==> src/rtl/adc_spi_sampler.sv <==
// ---------------------------------------------------------------------------
// adc_spi_sampler
//   Periodic SPI ADC reader: a period counter raises a conversion tick, a
//   four-state FSM frames the transfer with adc_cs_n, generates adc_sclk,
//   shifts in 16 bits MSB first and publishes the code with a one-cycle
//   samp_valid strobe. Ticks arriving mid-transfer set a sticky overrun flag.
//   Rev 1.0 - initial release
// ---------------------------------------------------------------------------
`default_nettype none

module adc_spi_sampler #(
   parameter int SAMP_DIV = 1000,
   parameter int SCLK_DIV = 4,
   parameter int CS_SETUP = 2
) (
   input  logic        clk,
   input  logic        nrst,
   input  logic        en,
   input  logic        adc_sdo,
   output logic        adc_cs_n,
   output logic        adc_sclk,
   output logic [15:0] sample,
   output logic        samp_valid,
   output logic        busy,
   output logic        overrun
);

   typedef enum logic [1:0] {
      IDLE  = 2'd0,
      SETUP = 2'd1,
      SHIFT = 2'd2,
      DONE  = 2'd3
   } state_t;

   localparam int PW   = (SAMP_DIV > 1) ? $clog2(SAMP_DIV) : 1;
   localparam int CMAX = (CS_SETUP > SCLK_DIV) ? CS_SETUP : SCLK_DIV;
   localparam int CW   = $clog2(CMAX + 1);

   logic [PW-1:0] per_cnt;
   logic          tick;

   state_t        state, state_nx;
   logic [CW-1:0] cnt, cnt_nx;          // SETUP length / sclk half-period timer
   logic [3:0]    bit_cnt, bit_nx;
   logic [15:0]   shreg, shreg_nx;
   logic [15:0]   sample_nx;
   logic          cs_nx, sclk_nx, valid_nx, busy_nx, overrun_nx;

   // Tick on the last count of each period; never while disabled.
   assign tick = en && (per_cnt == PW'(SAMP_DIV - 1));

   // Free-running period counter, parked at zero while conversion is disabled.
   always_ff @(posedge clk or negedge nrst) begin
      if (!nrst)
         per_cnt <= '0;
      else if (!en || tick)
         per_cnt <= '0;
      else
         per_cnt <= per_cnt + 1'b1;
   end

   // State and every output register; outputs move together with the state.
   always_ff @(posedge clk or negedge nrst) begin
      if (!nrst) begin
         state      <= IDLE;
         cnt        <= '0;
         bit_cnt    <= '0;
         shreg      <= '0;
         sample     <= '0;
         adc_cs_n   <= 1'b1;
         adc_sclk   <= 1'b0;
         samp_valid <= 1'b0;
         busy       <= 1'b0;
         overrun    <= 1'b0;
      end else begin
         state      <= state_nx;
         cnt        <= cnt_nx;
         bit_cnt    <= bit_nx;
         shreg      <= shreg_nx;
         sample     <= sample_nx;
         adc_cs_n   <= cs_nx;
         adc_sclk   <= sclk_nx;
         samp_valid <= valid_nx;
         busy       <= busy_nx;
         overrun    <= overrun_nx;
      end
   end

   // Next-state and next-output decode for the transfer sequencer.
   always_comb begin
      state_nx   = state;
      cnt_nx     = cnt;
      bit_nx     = bit_cnt;
      shreg_nx   = shreg;
      sample_nx  = sample;
      cs_nx      = adc_cs_n;
      sclk_nx    = adc_sclk;
      valid_nx   = 1'b0;
      overrun_nx = overrun;

      case (state)
         IDLE: begin
            if (tick) begin
               state_nx = SETUP;
               cnt_nx   = '0;
               cs_nx    = 1'b0;
            end
         end
         SETUP: begin
            if (cnt == CW'(CS_SETUP - 1)) begin
               state_nx = SHIFT;
               cnt_nx   = '0;
               bit_nx   = '0;
               sclk_nx  = 1'b1;
            end else begin
               cnt_nx = cnt + 1'b1;
            end
         end
         SHIFT: begin
            if (cnt == CW'(SCLK_DIV - 1)) begin
               cnt_nx = '0;
               if (adc_sclk) begin
                  // Last cycle of the high half: data has been stable since the
                  // previous falling edge, so capture it here.
                  shreg_nx = {shreg[14:0], adc_sdo};
                  sclk_nx  = 1'b0;
               end else if (bit_cnt == 4'd15) begin
                  state_nx  = DONE;
                  cs_nx     = 1'b1;
                  sample_nx = shreg;
                  valid_nx  = 1'b1;
               end else begin
                  bit_nx  = bit_cnt + 4'd1;
                  sclk_nx = 1'b1;
               end
            end else begin
               cnt_nx = cnt + 1'b1;
            end
         end
         DONE: begin
            state_nx = IDLE;
         end
         default: begin
            state_nx = IDLE;
            cs_nx    = 1'b1;
            sclk_nx  = 1'b0;
         end
      endcase

      busy_nx = (state_nx != IDLE);

      // Disabling clears the sticky flag; a tick outside IDLE (DONE included) sets it.
      if (!en)
         overrun_nx = 1'b0;
      else if (tick && (state != IDLE))
         overrun_nx = 1'b1;
   end

endmodule

`default_nettype wire

==> config.mk <==
export PLATFORM = asap7
export DESIGN_NAME = adc_spi_sampler
export DESIGN_NICKNAME = d
export VERILOG_FILES = /design/src/rtl/adc_spi_sampler.sv
export SDC_FILE = /design/constraint.sdc
export NUM_CORES = 1
export LEC_CHECK = 0
export BUFFER_PORTS_ARGS = -buffer_cell BUFx4_ASAP7_75t_R
export CORE_MARGIN = 1
export CORE_UTILIZATION = 41
export CORNER = BC
export DETAILED_ROUTE_END_ITERATION = 7
export RECOVER_POWER = 25
export SLEW_MARGIN = 40
export SYNTH_ARGS = -nofsm -noshare
export SYNTH_HDL_FRONTEND = slang
export SYNTH_SLANG_ARGS = --single-unit
==> constraint.sdc <==
# times in ps, capacitances in fF
create_clock -name clk -period 450 [get_ports clk]
set_input_delay 135 -clock clk [delete_from_list [all_inputs] [get_ports clk]]
set_output_delay 135 -clock clk [all_outputs]
set_load 2 [all_outputs]
Yosys cells after proc, flatten, opt, wreduce, memory -nomap -nowiden

Index checks and enable logic that the tools add are counted.

Register bits: 56
Bits in latches: 0
Memory bits (writable): 0
ROM bits: 0
Input bits: 4
Output and inout port bits: 21
Logic and storage cells: 77
Memories: 0

$add $sub $neg: 3
$mul: 0
Div/mod/pow operators: 0
$lt $le $gt $ge: 0
Equal/unequal tests: 14
Shift-type cells: 0
Muxes and demuxes: 32
Bitwise gates (word level): 1
Reduce and logical (&&, ||, !) cells: 16

Operators with widths:

| operator                | number |
|---|---|
| $mux W4                 | 4 |
| $mux W1                 | 14 |
| $ne A2 B2 Y1 const B    | 6 |
| $add A10 B1 Y10 const B | 1 |
| $eq A10 B10 Y1 const B  | 1 |
| $mux W10                | 1 |
| $mux W2                 | 5 |
| $reduce_and A5 Y1       | 2 |
| $mux W3                 | 3 |
| $pmux W3 S3             | 1 |
| $pmux W2 S4             | 1 |
| $pmux W4 S2             | 1 |
| $reduce_bool A2 Y1      | 4 |
| $reduce_and A3 Y1       | 2 |
| $add A4 B1 Y4 const B   | 1 |
| $eq A2 B2 Y1 const B    | 2 |
| $eq A4 B4 Y1 const B    | 1 |
| $pmux W1 S2             | 2 |
| $reduce_and A4 Y1       | 1 |
| $add A3 B1 Y3 const B   | 1 |
| $eq A3 B1 Y1 const B    | 1 |
| $eq A3 B2 Y1 const B    | 1 |
| $reduce_bool A3 Y1      | 1 |
| $eq A2 B1 Y1 const B    | 1 |
| 7 further kinds         | 8 |

Longest topological paths before layout

Gate-level depths: netlist (run 1).

Word-level depth: 6
Depth in mapped cells: 7

Worst setup path after synthesis (run 1)

No wires, ideal clock.

Kind: input to register
Start point: input port en
End point: register cnt[1]
Setup time: 6.0 ps
Data arrival time: 221.0 ps
Setup slack: 223.0 ps
Stages on the path: 4
Path through: INVx1 > OR5x2 > AND3x1 > OR4x1

Word-level cells in the longest chain between the ends: 3

Ends and longest elaborated chain:

| element                     | RTL line | source |
|---|---|---|
| start: declaration          | 18       | `input logic en,` |
| $logic_and A1 B1 Y1         | 50       | `assign tick = en && (per_cnt == PW'(SAMP_DIV - 1));` |
| $ne A2 B2 Y1 (no line)      | -        |  |
| $reduce_and A2 Y1 (no line) | -        |  |
| end signal: assignment      | 77       | `cnt <= cnt_nx;` |
| end: declaration            | 43       | `logic [CW-1:0] cnt, cnt_nx;` |

No other way between the ends.
A chain may end at the register's enable or synchronous reset.

Final worst setup path (run 1)

Start point: register adc_sclk
End point: output port adc_sclk

RTL lines:

| element                  | RTL line | source |
|---|---|---|
| start: declaration       | 21       | `output logic adc_sclk,` |
| start signal: assignment | 82       | `adc_sclk <= sclk_nx;` |

No word-level cell between the ends.

==> flow_results.xml, run 1 <==
<?xml version="1.0" encoding="UTF-8"?>
<metrics>
  <group name="outcome">
    <metric name="outcome" unit="">finished, final reports clean</metric>
  </group>
  <group name="power_and_ir_drop">
    <metric name="post-layout-total-power" unit="mW">0.2277</metric>
    <metric name="cellLeakagePower" unit="nW">21.25</metric>
    <metric name="powerDensity" unit="nW/um^2">4941</metric>
    <metric name="share_seq_of_total_power" unit="%">51.2</metric>
    <metric name="p_comb_share" unit="%">5.6</metric>
    <metric name="power_switching" unit="mW">0.07549</metric>
    <metric name="power_frac_clock" unit="%">43.1</metric>
    <metric name="switching_share" unit="%">33.16</metric>
    <metric name="peakVddDrop" unit="mV">1.915</metric>
    <metric name="internal_power_component" unit="mW">0.1522</metric>
  </group>
  <group name="die">
    <metric name="dieArea" unit="sq um">139.3</metric>
    <metric name="rows" unit="">36</metric>
    <metric name="core" unit="sq um">95.00</metric>
    <metric name="fp.dieH" unit="um">11.80</metric>
    <metric name="floorplan.io_pins" unit="">25</metric>
    <metric name="die_w" unit="um">11.80</metric>
    <metric name="effective_utilization_at_floorplan" unit="%">41.47</metric>
  </group>
  <group name="job">
    <metric name="max-cap-violations" unit="">0</metric>
  </group>
  <group name="logic_synthesis">
    <metric name="netlist_top_cells_area" unit="">DFFASRHQNx1_ASAP7_75t_R 54%, AOI21x1_ASAP7_75t_R 9.5%, AND3x1_ASAP7_75t_R 5.8%</metric>
    <metric name="ys_async_sr_fraction" unit="%">100.0</metric>
    <metric name="mappedNetlistArea" unit="sq um">39.40</metric>
    <metric name="synth.ff_latch_count" unit="">56</metric>
    <metric name="synthesis.area_per_instance" unit="sq um">0.1570</metric>
    <metric name="synth_top_cell_area_share" unit="%">53.89</metric>
    <metric name="ys_dominant_reg_cell" unit="">DFFASRHQNx1_ASAP7_75t_R</metric>
    <metric name="synthesis.instances" unit="">251</metric>
    <metric name="synth_top_cell_by_area" unit="">DFFASRHQNx1_ASAP7_75t_R</metric>
    <metric name="synthDistinctLibCells" unit="">32</metric>
    <metric name="yosysSeqAreaShare" unit="%">53.89</metric>
    <metric name="synth_warnings" unit="">1</metric>
  </group>
  <group name="clock_network">
    <metric name="holdBufCountCts" unit="">0</metric>
    <metric name="cts_resized" unit="">0</metric>
    <metric name="htree_num_levels" unit="">2</metric>
    <metric name="numCtsBuffers" unit="">5</metric>
    <metric name="clock_tree_from_tritoncts" unit="">built</metric>
    <metric name="cts-root-to-sink-buffers" unit="">2</metric>
    <metric name="worstSkewPairLatency" unit="ps">45</metric>
    <metric name="cts_root_buf" unit="">BUFx2_ASAP7_75t_R</metric>
    <metric name="cts_sinks" unit="">56</metric>
    <metric name="clk_pin_slew" unit="ps">37</metric>
    <metric name="cts_setup_buffers" unit="">0</metric>
  </group>
  <group name="timing">
    <metric name="max_freq" unit="MHz">3711</metric>
    <metric name="rsz_0062_raised_after_global_routing" unit="">false</metric>
    <metric name="final-max-slew-violation-count" unit="">0</metric>
    <metric name="period_share" unit="%">59.88</metric>
    <metric name="tightest_slew" unit="ps">189.7</metric>
    <metric name="worst_hold_slack" unit="ps">37.99</metric>
    <metric name="finClkSkew" unit="ps">5.923</metric>
    <metric name="setup_violations" unit="">0</metric>
    <metric name="tns" unit="ps">0</metric>
    <metric name="final.min_clock_period" unit="ps">269.4</metric>
    <metric name="timing.final.hold_violations" unit="">0</metric>
    <metric name="slew_headroom" unit="%">40.71</metric>
  </group>
  <group name="placed_design">
    <metric name="place_congestion" unit="">0.5095</metric>
    <metric name="hpwlAfterDp" unit="um">429.1</metric>
    <metric name="io_buffers" unit="">24</metric>
    <metric name="detailed_place.area" unit="sq um">45.30</metric>
  </group>
  <group name="worst_setup_path">
    <metric name="worstPathRequired" unit="ps">315</metric>
    <metric name="setup.worst_path.class" unit="">reg -&gt; out</metric>
    <metric name="worst-path-max-fanout" unit="">4</metric>
    <metric name="terminus_of_the_critical_flop_to_flop_path" unit="">state[0]</metric>
    <metric name="setup.worst_path.end" unit="">adc_sclk</metric>
    <metric name="worst-r2r-cell-count" unit="">4</metric>
    <metric name="setup.worst_path.start_class" unit="">flop</metric>
    <metric name="critical_path_arrival" unit="ps">134</metric>
    <metric name="timing.critical_path.from" unit="">adc_sclk</metric>
    <metric name="worst_setup_slack_for_register_to_register_paths" unit="ps">202</metric>
    <metric name="critical_path.endpoint_type" unit="">output pin</metric>
    <metric name="crit-reg2reg-launch" unit="">bit_cnt[2]</metric>
  </group>
  <group name="global_routing">
    <metric name="grt.total_usage" unit="%">5.956</metric>
    <metric name="pin_count_of_the_biggest_net_entering_global_routing" unit="">57</metric>
    <metric name="grt_overflow" unit="">0</metric>
    <metric name="grt_pass1_vias" unit="">2304</metric>
    <metric name="global_route_wire_length_before_repair" unit="um">1084</metric>
  </group>
  <group name="finish">
    <metric name="diodes" unit="">0</metric>
    <metric name="drive_above_1_share" unit="%">21.65</metric>
    <metric name="layout.cell_area.non_filler" unit="sq um">46.07</metric>
    <metric name="layout.nets" unit="">331</metric>
    <metric name="layout_common_cells" unit="">56 x DFFASRHQNx1_ASAP7_75t_R, 56 x TIEHIx1_ASAP7_75t_R, 32 x INVx1_ASAP7_75t_R, 32 x AOI21x1_ASAP7_75t_R, 26 x AND3x1_ASAP7_75t_R</metric>
    <metric name="flow.area_growth_from_synthesis" unit="%">16.95</metric>
  </group>
  <group name="routing">
    <metric name="number_of_iterations_in_the_first_detailed_routing_pass" unit="">3</metric>
    <metric name="routed_wire_length_per_instance" unit="um">1.590</metric>
    <metric name="ant_nets" unit="">0</metric>
    <metric name="routed_wl" unit="um">636</metric>
    <metric name="detail_route.vias_per_cell" unit="">6.263</metric>
    <metric name="detail_route.iter0.violations" unit="">99</metric>
    <metric name="route.detailed.drc" unit="">0</metric>
    <metric name="vias" unit="">2505</metric>
  </group>
  <group name="hold_path">
    <metric name="worst_min_path_class" unit="">reg -&gt; reg</metric>
  </group>
</metrics>
critical path: stages (launching register included):
cell                     delay [ps]
DFFASRHQNx1_ASAP7_75t_R          56
INVx1_ASAP7_75t_R                13
BUFx4_ASAP7_75t_R                21
state kept, by name (all words and copies together) (netlist names), 2 cells and up:
signal	flops
sample	16
shreg	16
per_cnt	10
bit_cnt	4
cnt	3
state	2
power groups by stage:
stage	Clock, mW	Combinational (mW)	Sequential, mW
final	0.0982	0.0128	0.117
after global routing	0.105	0.0140	0.117
after CTS	0.101	0.0130	0.117
after detailed placement	0	0.0130	0.120
after global placement	0	0.0129	0.120
after floorplan	0	0.00785	0.120
cells in the mapped netlist (2+ instances only):
cell	number
DFFASRHQNx1_ASAP7_75t_R	56
AOI21x1_ASAP7_75t_R	32
INVx1_ASAP7_75t_R	32
AND3x1_ASAP7_75t_R	26
OA21x2_ASAP7_75t_R	17
NOR2x1_ASAP7_75t_R	10
AO21x1_ASAP7_75t_R	9
NAND2x1_ASAP7_75t_R	9
AND2x2_ASAP7_75t_R	7
AND4x1_ASAP7_75t_R	7
OR4x1_ASAP7_75t_R	6
BUFx2_ASAP7_75t_R	4
BUFx3_ASAP7_75t_R	4
OR2x2_ASAP7_75t_R	4
OR3x1_ASAP7_75t_R	4
OAI21x1_ASAP7_75t_R	3
NAND2x2_ASAP7_75t_R	2
NAND3x1_ASAP7_75t_R	2
OA211x2_ASAP7_75t_R	2
OR5x1_ASAP7_75t_R	2
XOR2x2_ASAP7_75t_R	2
worst min-delay path by stage:
stage / to / from / depth (start not counted) / slack [ps]
5_1_grt: bit_cnt[3] / bit_cnt[3] / 1 / 39
3_5_place_dp: bit_cnt[3] / bit_cnt[3] / 1 / 38
3_3_place_gp: bit_cnt[3] / bit_cnt[3] / 1 / 39
4_1_cts: bit_cnt[3] / bit_cnt[3] / 1 / 38
2_1_floorplan: bit_cnt[3] / bit_cnt[3] / 1 / 37
6_report: bit_cnt[3] / bit_cnt[3] / 1 / 38
kinds of logic (layout without fill, tap and decap cells):
group,Yosys count,in the layout,share of synthesized area [%]
other,1,56,0.1110
flip-flops,56,56,53.89
XOR/XNOR,2,2,0.8142
AO/OA/AOI/OAI,66,66,18.73
AND/OR/NAND/NOR,83,83,20.10
buffers and inverters,43,65,6.366
per-layer routing:
metal	GRT usage [%]	vias up	routed length, um
M1	-	946	-
M2	14.54	1434	258
M3	11.30	109	310
M4	1.861	16	51
M5	1.687	0	16
M6	0	0	0
M7	0	-	0
through the flow:
step	util (%)	setup WS, ps	cells
finish	48.50	180.6	400
detailed placement	47.68	196.3	392
CTS	48.53	177.8	400
global route	48.50	172.0	400
global placement	47.68	197.1	392
floorplan	-	223.0	306
cell type report:
cell class,instances,area (sq um)
tie,56,2.449
timing repair buffer,24,2.420
fill,508,48.93
inverter,33,1.458
clock buffer,6,0.5978
clock inverter,2,0.2041
tap,72,2.100
sequential,56,21.23
multi-input combinational,151,15.62
No activity file was read; power rests on OpenSTA's default activity.
==> inputs of run 2 (changes only) <==
==> constraint.sdc (replaced) <==
# times in ps, capacitances in fF
create_clock -name clk -period 240 [get_ports clk]
set_input_delay 72 -clock clk [delete_from_list [all_inputs] [get_ports clk]]
set_output_delay 72 -clock clk [all_outputs]
set_load 2 [all_outputs]
==> run 2 against run 1 <==
Compared with the run above:
- count of clock-buffer cells in the layout increased by 1
- combinational power rose by 88%
- worst hold slack better by 0.47 ps
- largest power group unchanged
- sequential power is 87% higher
- register-to-register slack lost 170 ps
- non-clock buffer count increased by 7
- routed wire length increased by 2.4%
- final cell count grew 1.8%
- critical path depth is 3 higher
==> flow_results.xml, run 2 (same netlist as run 1, synthesis figures left out) <==
<?xml version="1.0" encoding="UTF-8"?>
<metrics>
  <group name="worst_setup_path">
    <metric name="setup.worst_path.class" unit="">reg -&gt; reg</metric>
    <metric name="critical_path.endpoint_type" unit="">flop</metric>
    <metric name="worst-path-max-fanout" unit="">14</metric>
    <metric name="critical_path_arrival" unit="ps">238</metric>
    <metric name="setup.worst_path.start_class" unit="">flop</metric>
    <metric name="worstPathRequired" unit="ps">269</metric>
  </group>
  <group name="routing">
    <metric name="detail_route.iter0.violations" unit="">69</metric>
    <metric name="route.detailed.drc" unit="">0</metric>
    <metric name="routed_wire_length_per_instance" unit="um">1.600</metric>
    <metric name="ant_nets" unit="">0</metric>
    <metric name="routed_wl" unit="um">651</metric>
    <metric name="detail_route.vias_per_cell" unit="">6.128</metric>
    <metric name="vias" unit="">2494</metric>
    <metric name="number_of_iterations_in_the_first_detailed_routing_pass" unit="">3</metric>
  </group>
  <group name="die">
    <metric name="die_w" unit="um">11.80</metric>
    <metric name="core" unit="sq um">95.00</metric>
    <metric name="effective_utilization_at_floorplan" unit="%">41.47</metric>
    <metric name="fp.dieH" unit="um">11.80</metric>
    <metric name="dieArea" unit="sq um">139.3</metric>
    <metric name="floorplan.io_pins" unit="">25</metric>
    <metric name="rows" unit="">36</metric>
  </group>
  <group name="job">
    <metric name="max-cap-violations" unit="">0</metric>
  </group>
  <group name="clock_network">
    <metric name="cts_root_buf" unit="">BUFx2_ASAP7_75t_R</metric>
    <metric name="clock_tree_from_tritoncts" unit="">built</metric>
    <metric name="numCtsBuffers" unit="">5</metric>
    <metric name="clk_pin_slew" unit="ps">34</metric>
    <metric name="worstSkewPairLatency" unit="ps">44</metric>
    <metric name="cts-root-to-sink-buffers" unit="">2</metric>
    <metric name="cts_setup_buffers" unit="">0</metric>
    <metric name="htree_num_levels" unit="">2</metric>
    <metric name="holdBufCountCts" unit="">0</metric>
    <metric name="cts_resized" unit="">0</metric>
    <metric name="cts_sinks" unit="">56</metric>
  </group>
  <group name="finish">
    <metric name="diodes" unit="">0</metric>
    <metric name="reg.largest.list" unit="">sample (16), shreg (16), per_cnt (10)</metric>
    <metric name="layout.cell_area.non_filler" unit="sq um">46.73</metric>
    <metric name="flow.area_growth_from_synthesis" unit="%">18.62</metric>
    <metric name="utilization" unit="%">49.19</metric>
    <metric name="drive_above_1_share" unit="%">23.28</metric>
    <metric name="fillers" unit="">524</metric>
    <metric name="layout.nets" unit="">338</metric>
    <metric name="layout_common_cells" unit="">56 x DFFASRHQNx1_ASAP7_75t_R, 56 x TIEHIx1_ASAP7_75t_R, 32 x INVx1_ASAP7_75t_R, 32 x AOI21x1_ASAP7_75t_R, 26 x AND3x1_ASAP7_75t_R</metric>
    <metric name="count_of_non_filler_cells_in_the_finished_layout" unit="">407</metric>
  </group>
  <group name="timing">
    <metric name="final.min_clock_period" unit="ps">209.1</metric>
    <metric name="tightest_slew" unit="ps">187.2</metric>
    <metric name="rsz_0062_raised_after_global_routing" unit="">false</metric>
    <metric name="setup_ws" unit="ps">30.88</metric>
    <metric name="slew_headroom" unit="%">41.51</metric>
    <metric name="finClkSkew" unit="ps">5.628</metric>
    <metric name="max_freq" unit="MHz">4782</metric>
    <metric name="tns" unit="ps">0</metric>
    <metric name="final-max-slew-violation-count" unit="">0</metric>
    <metric name="setup_violations" unit="">0</metric>
    <metric name="period_share" unit="%">87.13</metric>
    <metric name="timing.final.hold_violations" unit="">0</metric>
    <metric name="worst_hold_slack" unit="ps">38.45</metric>
  </group>
  <group name="outcome">
    <metric name="outcome" unit="">finished, final reports clean</metric>
  </group>
  <group name="placed_design">
    <metric name="hpwlAfterDp" unit="um">459.9</metric>
    <metric name="place_congestion" unit="">0.5096</metric>
    <metric name="pre_cts_slack" unit="ps">38.34</metric>
    <metric name="detailed_place.area" unit="sq um">45.97</metric>
    <metric name="io_buffers" unit="">24</metric>
    <metric name="placedCellCount" unit="">399</metric>
  </group>
  <group name="power_and_ir_drop">
    <metric name="post-layout-total-power" unit="mW">0.4193</metric>
    <metric name="powerDensity" unit="nW/um^2">8972</metric>
    <metric name="cellLeakagePower" unit="nW">22.20</metric>
    <metric name="peakVddDrop" unit="mV">4.011</metric>
  </group>
  <group name="global_routing">
    <metric name="pin_count_of_the_biggest_net_entering_global_routing" unit="">57</metric>
    <metric name="grt_overflow" unit="">0</metric>
    <metric name="grt.total_usage" unit="%">6.099</metric>
    <metric name="grt_pass1_vias" unit="">2357</metric>
    <metric name="global_route_wire_length_before_repair" unit="um">1109</metric>
  </group>
  <group name="hold_path">
    <metric name="worst_min_path_class" unit="">reg -&gt; reg</metric>
  </group>
</metrics>
run 2: layout make-up:
| class | instances | area [sq um] | share of cell area [%] |
|---|---|---|---|
| sequential | 56 | 21.23 | 45.43 |
| tap | 72 | 2.100 | 4.493 |
| clock inverter | 1 | 0.07290 | 0.1560 |
| multi-input combinational | 151 | 15.62 | 33.42 |
| clock buffer | 7 | 0.7144 | 1.529 |
| inverter | 33 | 1.458 | 3.120 |
| timing repair buffer | 31 | 3.091 | 6.615 |
| tie | 56 | 2.449 | 5.242 |
run 2: final timing paths:
| check | cells past startpoint | slack, ps | end | startpoint |
|---|---|---|---|---|
| setup / recovery | 5 | 31 | sample[7] | bit_cnt[2] |
| hold / removal | 1 | 38 | bit_cnt[3] | bit_cnt[3] |
| setup reg to reg | 5 | 31 | sample[7] | bit_cnt[2] |
| hold reg to reg | 1 | 38 | bit_cnt[3] | bit_cnt[3] |
| max in group asynchronous | 1 | 106 | adc_cs_n | nrst |
| min in group asynchronous | 1 | 58 | sample[3] | nrst |
run 2: routing by layer:
layer / GRT usage [%] / vias up / routed length [um]
M2: 14.17 / 1433 / 270
M7: 0 / - / 0
M3: 12.57 / 85 / 331
M1: - / 960 / -
M5: 1.536 / 0 / 14
M4: 1.541 / 16 / 35
M6: 0 / 0 / 0
run 2: power by group:
group | switching, mW | leakage, nW | total (mW) | internal [mW]
sequential | 0.00463 | 5.86 | 0.219 | 0.214
clock | 0.108 | 0.571 | 0.177 | 0.0688
combinational | 0.0183 | 15.8 | 0.0240 | 0.00575
run 2: critical path, stage by stage, from the launching register on:
cell and delay [ps]:
DFFASRHQNx1_ASAP7_75t_R 57, OR4x1_ASAP7_75t_R 33, OR4x1_ASAP7_75t_R 42, BUFx3_ASAP7_75t_R 27
OA21x2_ASAP7_75t_R 22, AOI21x1_ASAP7_75t_R 8
